File: config.mk
export PLATFORM = asap7
export DESIGN_NAME = rr_mux
export DESIGN_NICKNAME = d
export VERILOG_FILES = /design/src/rtl/rr_mux.sv
export SDC_FILE = /design/constraint.sdc
export NUM_CORES = 1
export LEC_CHECK = 0
export ABC_AREA = 1
export ABC_CLOCK_PERIOD_IN_PS = 315
export BUFFER_PORTS_ARGS = -buffer_cell BUFx2_ASAP7_75t_R
export CELL_PAD_IN_SITES_DETAIL_PLACEMENT = 0
export CELL_PAD_IN_SITES_GLOBAL_PLACEMENT = 2
export CORE_UTILIZATION = 32
export CORNER = BC
export CTS_BUF_LIST = BUFx16f_ASAP7_75t_R
export CTS_CLUSTER_SIZE = 40
export DETAILED_ROUTE_END_ITERATION = 8
export HOLD_SLACK_MARGIN = 5.0
export PLACE_DENSITY_LB_ADDON = 0.12
export SYNTH_ARGS = -nofsm -noshare
export SYNTH_HDL_FRONTEND = slang
export SYNTH_SLANG_ARGS = --single-unit
export TNS_END_PERCENT = 30
File: constraint.sdc
# times in ps, capacitances in fF
create_clock -name clk -period 315 [get_ports clk]
set_input_delay 31.5 -clock clk [delete_from_list [all_inputs] [get_ports clk]]
set_output_delay 31.5 -clock clk [all_outputs]
set_load 3 [all_outputs]
File: src/rtl/rr_mux.sv
// rr_mux: N-channel registered multiplexer with round-robin arbitration.
// A one-entry output stage holds the winning word tagged with its source channel.
module rr_mux #(
  parameter int N = 4,
  parameter int W = 8,
  parameter int S = $clog2(N)
) (
  input  logic             clk,
  input  logic             rst_n,
  input  logic [N*W-1:0]   in_data_i,
  input  logic [N-1:0]     in_valid_i,
  output logic [N-1:0]     in_ready_o,
  output logic [W-1:0]     out_data_o,
  output logic [S-1:0]     out_sel_o,
  output logic             out_valid_o,
  input  logic             out_ready_i
);

  typedef enum logic {
    ST_EMPTY = 1'b0,
    ST_FULL  = 1'b1
  } state_t;

  localparam logic [S:0] NUM_CH = (S+1)'(N);
  localparam logic [S:0] ONE    = {{S{1'b0}}, 1'b1};

  state_t         state_q;
  logic [W-1:0]   data_q;
  logic [S-1:0]   sel_q;
  logic [S-1:0]   ptr_q;
  logic [S-1:0]   ptr_d;

  logic           load_en_s;
  logic           grant_s;
  logic           hit_s;
  logic [S-1:0]   cand_s;
  logic [S-1:0]   gidx_s;
  logic [N-1:0]   grant_oh_s;
  logic [W-1:0]   win_data_s;

  // Channel indices stay in [0, N-1] even when N is not a power of two.
  function automatic logic [S-1:0] mod_add(input logic [S-1:0] base, input logic [S:0] off);
    logic [S:0] sum;
    logic [S:0] wrapped;
    sum     = {1'b0, base} + off;
    wrapped = (sum >= NUM_CH) ? (sum - NUM_CH) : sum;
    return wrapped[S-1:0];
  endfunction

  assign load_en_s = (state_q == ST_EMPTY) || out_ready_i;

  // Round-robin search starting at ptr_q; first valid channel wins.
  always_comb begin
    grant_s    = 1'b0;
    hit_s      = 1'b0;
    cand_s     = '0;
    gidx_s     = '0;
    grant_oh_s = '0;
    for (int k = 0; k < N; k++) begin
      cand_s             = mod_add(ptr_q, k[S:0]);
      hit_s              = !grant_s && in_valid_i[cand_s];
      gidx_s             = hit_s ? cand_s : gidx_s;
      grant_oh_s[cand_s] = grant_oh_s[cand_s] | hit_s;
      grant_s            = grant_s | hit_s;
    end
  end

  // Winning channel data selected through the one-hot grant.
  always_comb begin
    win_data_s = '0;
    for (int i = 0; i < N; i++) begin
      win_data_s = win_data_s | (in_data_i[i*W +: W] & {W{grant_oh_s[i]}});
    end
  end

  // Handshake back to producers: only the winner, only when the stage can load.
  always_comb begin
    if (load_en_s) begin
      in_ready_o = grant_oh_s;
    end else begin
      in_ready_o = '0;
    end
  end

  assign ptr_d = mod_add(gidx_s, ONE);

  // Output stage FSM: EMPTY/FULL mirrored on out_valid; ptr moves only on a grant.
  always_ff @(posedge clk or negedge rst_n) begin
    if (!rst_n) begin
      state_q <= ST_EMPTY;
      data_q  <= '0;
      sel_q   <= '0;
      ptr_q   <= '0;
    end else begin
      case (state_q)
        ST_EMPTY: begin
          if (grant_s) begin
            state_q <= ST_FULL;
            data_q  <= win_data_s;
            sel_q   <= gidx_s;
            ptr_q   <= ptr_d;
          end else begin
            state_q <= ST_EMPTY;
          end
        end
        ST_FULL: begin
          // Drain and refill in the same cycle keeps one word per cycle.
          if (out_ready_i && grant_s) begin
            state_q <= ST_FULL;
            data_q  <= win_data_s;
            sel_q   <= gidx_s;
            ptr_q   <= ptr_d;
          end else if (out_ready_i) begin
            state_q <= ST_EMPTY;
          end else begin
            state_q <= ST_FULL;
          end
        end
        default: begin
          state_q <= ST_EMPTY;
        end
      endcase
    end
  end

  assign out_valid_o = (state_q == ST_FULL);
  assign out_data_o  = data_q;
  assign out_sel_o   = sel_q;

endmodule

==> run_results.csv, run 1 <==
group,metric,value,unit
routing,wire_per_inst,1.51,um
floorplanning,die_w,10.4,um
floorplanning,rows,30,
routing,drc,0,
worst_setup_path,critPathCaptureType,"output port",
cells_and_area,nNetsFinal,307,
logic_synthesis,synth_area_leaders,"DFFASRHQNx1, AOI21x1, NAND2x1, NOR2x1, OAI21x1",
worst_setup_path,crit_arrival,271,ps
routing,via_count,1757,
floorplanning,core,67.4,um^2
placement,gp_congestion,0.510,
clock_network,ctsRootBufferMaster,"BUFx16f",
placement,dp_slack,31.6,ps
logic_synthesis,syn_area,22.4,um^2
sta,worst_slew_pin_slew,63.6,ps
worst_setup_path,setup.worst_path.start_class,"flop",
clock_network,cts_buffers,3,
power,finalPower,1080,uW
worst_setup_path,crit_required,284,ps
worst_setup_path,r2r-start,"ptr_q[1]",
placement,placed_area,28.2,um^2
sta,setup_viol,0,
routing,first_iter_violations,36,
clock_network,cts_sinks,13,
global_route,grt_usage,0.0582,
sta,hold_viol,0,
sta,drv_slew,0,
global_route,grt_pass1_vias,1703,
global_route,grt_overflow,0,
clock_network,h-tree-depth,1,
placement,post-place-cells,315,
clock_network,clk_latency,28,ps
logic_synthesis,synth_top_area_frac,0.220,
placement,dp_hpwl,414,um
global_route,grt_max_degree,17,
sta,clock_skew,1.26,ps
sta,fin_setup_tns,0,ps
worst_setup_path,critical_path_class,"reg2out",
routing,routed_wl,495,um
floorplanning,ioPinCount,54,
cells_and_area,final_area,30.2,um^2
cells_and_area,instances_no_fill,327,
sta,fmax,3.31,GHz
sta,finalCritPeriodShare,0.959,
floorplanning,dieArea,107,um^2
cells_and_area,layout_commonest_cell,"BUFx2",
floorplanning,initial_core_util,0.332,
clock_network,postCtsHoldBufs,0,
routing,wl_m2,206,um
power,p_per_area,35800,nW/um^2
logic_synthesis,netlist_instances,190,
clock_network,cts_tree,"built",
logic_synthesis,ys_seq_elements,13,
routing,routed-wl-m4,24,um
logic_synthesis,synth_top_area_cell,"DFFASRHQNx1",
hold_path,hold_class,"in2async",
cells_and_area,antenna_cells,0,
routing,antenna_left,0,
sta,rsz0062_at_grt,"false",
routing,route.m3.wl,230,um
run_status,outcome,"completed",
worst_setup_path,cp_max_fo,16,
cells_and_area,final_layout_size_suffix_gt1_frac,0.375,
cells_and_area,final_cell_mix,"BUFx2, NAND2x1, AOI21x1",
routing,dr.pass1.iters,2,
routing,vias_per_cell,5.37,
global_route,grt_pass1_wl,798,um
run,maxCapViolCount,0,
clock_network,cts_buffer_depth,2,
logic_synthesis,yosysWarnings,1,
logic_synthesis,synth_area_per_cell,0.118,um^2
power,peakVddDrop,6750,uV
sta,slew_headroom,0.801,
worst_setup_path,critPathLaunch,"ptr_q[0]",
clock_network,path_clk_slew,7,ps
logic_synthesis,seq_area_frac_synth,0.220,
power,power.leakage,0.0170,uW
logic_synthesis,synthDistinctLibCells,26,
sta,post-route-min-period,302,ps
cells_and_area,areaGrowthSynthToFinish,34.8,%
floorplanning,die_y,10.4,um
placement,io_buffers,53,
sta,worst_slack,12.9,ps
worst max-delay path: stages (launching register included):
cell and delay (ps):
DFFASRHQNx1 41, BUFx6f 24, INVx4 17, NAND2x2 9
AOI21x1 17, AOI21x1 23, AOI21x1 16, OAI21x1 14
NOR2x2 21, NOR2x2 18, AND2x2 19, BUFx2 16
per-stage QoR:
step | hold WS [ps] | utilization
after floorplan | 14.6 | -
after global placement | 36.2 | 0.418
after detailed placement | 36.2 | 0.418
after CTS | 7.93 | 0.435
after global routing | 8.43 | 0.448
final | 7.68 | 0.448
metal layers:
metal,GRT usage,vias to the layer above,share of wire
M2,0.138,911,0.42
M7,0,-,0
M3,0.107,80,0.46
M1,-,732,-
M6,0,0,0
M4,0.00855,34,0.048
M5,0.0313,0,0.067
path summary, 6_finish.rpt:
kind                                      end  slack (ps)  cells after the start
max in group asynchronous       out_data_o[7]         296                      1
worst max-delay path            in_ready_o[3]          13                     11
min in group clk                out_data_o[5]          20                      3
worst min-delay path            out_data_o[5]           8                      1
worst min register to register  out_data_o[2]          47                      3
worst max register to register  out_data_o[7]          38                     12
power breakdown:
part / switching (uW) / total [uW] / internal, uW / leakage, uW
combinational: 515 / 832 / 317 / 0.0144
sequential: 16.9 / 130 / 113 / 0.00157
clock: 29.1 / 117 / 87.4 / 0.000995
total: 561 / 1080 / 518 / 0.0170
what timing repair did:
item,CTS,global route
endpoints found under the setup margin,1,2
pin swaps,0,1
setup buffers,0,8
resized for setup,1,1
endpoints found under the hold margin,0,0
state kept, by name (all words and copies together), names as in the netlist:
register / flops
out_data_o: 8
out_sel_o: 2
out_valid_o: 1
ptr_q: 2
layout make-up:
cell class / instances / area [um^2]
tie: 13 / 0.569
inverter: 29 / 1.37
fill: 391 / 37.2
sequential: 13 / 4.93
multi-input combinational: 142 / 15.3
clock buffer: 3 / 0.962
tap: 60 / 1.75
timing repair buffer: 66 / 5.23
clock inverter: 1 / 0.0437
cells by family after synthesis:
logic type,after synthesis,share of synthesized area
AND/OR/NAND/NOR,96,0.434
AO/OA/AOI/OAI,44,0.229
buffers and inverters,34,0.100
flip-flops,13,0.220
XOR/XNOR,2,0.0143
other,1,0.00196
synth_stat cells:
cell,instances
NOR2x1,25
BUFx5,1
AND3x1,1
NAND3x1,5
NAND2x2,7
DFFASRHQNx1,13
BUFx3,1
OA21x2,1
TIEHIx1,1
XNOR2x2,1
INVx1,26
INVx2,1
BUFx6f,1
AND2x2,11
XOR2x2,1
AOI21x1,28
OR2x2,2
NOR3x1,4
INVx4,2
BUFx12f,2
AO21x1,2
OAI21x1,12
AOI211x1,1
NOR2x2,4
NAND2x1,36
OR4x1,1
(Power assumes the default switching activity.)
==> inputs of run 2 (changes only) <==
- PLACE_DENSITY: not set -> 0.83
- PLACE_DENSITY_LB_ADDON: 0.12 -> not set
- REMOVE_ABC_BUFFERS: not set -> 1
==> run_results.csv, run 2 (synthesis results as in run 1) <==
group,metric,value,unit
floorplanning,initial_core_util,0.332,
routing,antenna_left,0,
worst_setup_path,cp_max_fo,16,
clock_network,h-tree-depth,1,
power,power.leakage,0.0164,uW
routing,wire_per_inst,1.51,um
worst_setup_path,crit_family,"simple AND/OR/NAND/NOR gates",
global_route,grt_pass1_wl,820,um
cells_and_area,final_cell_mix,"BUFx2, NAND2x1, AOI21x1",
hold_path,hold_class,"in2async",
floorplanning,rows,30,
routing,vias_per_cell,5.39,
cells_and_area,areaGrowthSynthToFinish,32.1,%
global_route,grt_overflow,0,
clock_network,clk_latency,27,ps
clock_network,path_clk_slew,7,ps
routing,first_iter_violations,14,
placement,dp_hpwl,426,um
floorplanning,dieArea,107,um^2
worst_setup_path,r2r-start,"ptr_q[0]",
worst_setup_path,critPathCaptureType,"output port",
worst_setup_path,cpMostUsedCell,"NAND2x2",
sta,finalCritPeriodShare,0.963,
power,p_per_area,35600,nW/um^2
cells_and_area,instances_no_fill,322,
cells_and_area,antenna_cells,0,
worst_setup_path,crit_arrival,272,ps
global_route,grt_pass1_vias,1767,
floorplanning,die_w,10.4,um
worst_setup_path,crit_required,284,ps
sta,fin_setup_tns,0,ps
sta,clock_skew,0.960,ps
worst_setup_path,ff2ff_path_depth,13,
clock_network,cts_sinks,13,
power,peakVddDrop,6940,uV
global_route,grt_max_degree,17,
routing,drc,0,
cells_and_area,final_layout_size_suffix_gt1_frac,0.363,
floorplanning,core,67.4,um^2
worst_setup_path,crit_buf_inv,4,
clock_network,postCtsHoldBufs,0,
worst_setup_path,cp_slowest_cell,"DFFASRHQNx1",
sta,slew_headroom,0.818,
sta,setup_viol,0,
cells_and_area,nNetsFinal,302,
clock_network,ctsRootBufferMaster,"BUFx16f",
sta,worst_slew_pin_slew,58.3,ps
worst_setup_path,critPathLaunch,"ptr_q[0]",
cells_and_area,layout_commonest_cell,"BUFx2",
placement,dp_slack,32.7,ps
worst_setup_path,setup.worst_path.start_class,"flop",
cells_and_area,register_area,4.93,um^2
placement,placed_area,28.1,um^2
clock_network,cts_tree,"built",
sta,fmax,3.30,GHz
placement,post-place-cells,315,
cells_and_area,fillers,397,
clock_network,cts_buffer_depth,2,
sta,rsz0062_at_grt,"false",
worst_setup_path,r2r-end,"out_data_o[0]",
sta,hold_viol,0,
routing,via_count,1736,
worst_setup_path,critical_path_depth,12,
cells_and_area,final_area,29.5,um^2
run,maxCapViolCount,0,
worst_setup_path,crit_end,"in_ready_o[1]",
cells_and_area,multi_input_area,15.3,um^2
clock_network,cts_buffers,3,
sta,drv_slew,0,
run_status,outcome,"completed",
worst_setup_path,rrSetupSlack,37,ps
cells_and_area,largest_reg_flops,8,
sta,post-route-min-period,303,ps
floorplanning,ioPinCount,54,
placement,gp_congestion,0.516,
routing,routed_wl,487,um
sta,worst_slack,11.8,ps
worst_setup_path,critPathMaxStageDelay,41,ps
worst_setup_path,critical_path_class,"reg2out",
placement,io_buffers,53,
worst_setup_path,worstPathCellList,"BUFx6f, INVx4, NOR2x2, NOR2x1, NAND2x2, OAI21x1, NAND3x1, NAND2x2, OR2x6, NAND2x2, INVx2, BUFx2",
floorplanning,die_y,10.4,um
global_route,grt_usage,0.0587,
routing,dr.pass1.iters,3,
==> run 2: changes by cell type in the layout (fill, tap and decap cells not counted), sizes merged <==
| cell | previous run | this run |
|---|---|---|
| BUF | 69 | 64 |
==> run 2: layer usage <==
metal  global-route usage  part of all wire  routed length, um
M7                      0                 0                  0
M6                      0                 0                  0
M5                 0.0313             0.070                 34
M4                0.00744             0.055                 27
M3                  0.104              0.44                216
M2                  0.145              0.43                210
==> run 2: how the worst min path moves through the flow <==
stage / startpoint / end / slack (ps) / cells past startpoint
detailed placement: rst_n / out_sel_o[1] / 36 / 1
CTS: rst_n / out_sel_o[1] / 8 / 1
global route: rst_n / out_sel_o[1] / 8 / 1
finish: rst_n / out_sel_o[1] / 7 / 1
floorplan: rst_n / out_data_o[0] / 15 / 0
global placement: rst_n / out_data_o[2] / 36 / 1
==> run 2: power by group <==
part / switching, uW / total (uW) / internal [uW] / leakage (uW)
registers: 15.6 / 129 / 113 / 0.00157
clock network: 29.1 / 117 / 87.4 / 0.000995
logic: 509 / 806 / 297 / 0.0138
total: 554 / 1050 / 497 / 0.0164
==> run 2: area by class of cell <==
type,count,share of cell area
Multi-Input combinational cell,142,0.518
Tap cell,60,0.0592
Tie cell,13,0.0192
Timing Repair Buffer,61,0.156
Sequential cell,13,0.167
Inverter,29,0.0464
Clock buffer,3,0.0326
Clock inverter,1,0.00148
==> run 2: metrics by stage <==
| step | hold WS (ps) | util | power, uW |
|---|---|---|---|
| 3_3_place_gp | 36.0 | 0.418 | 915 |
| 6_report | 7.43 | 0.439 | 1050 |
| 3_5_place_dp | 36.0 | 0.418 | 914 |
| 5_1_grt | 8.31 | 0.439 | 1100 |
| 2_1_floorplan | 14.6 | - | 770 |
| 4_1_cts | 8.27 | 0.432 | 1030 |
==> run 2: what timing repair did <==
item                       in CTS  in global routing
resized for setup               0                  2
setup endpoints to repair       0                  2
setup buffers                   0                  3
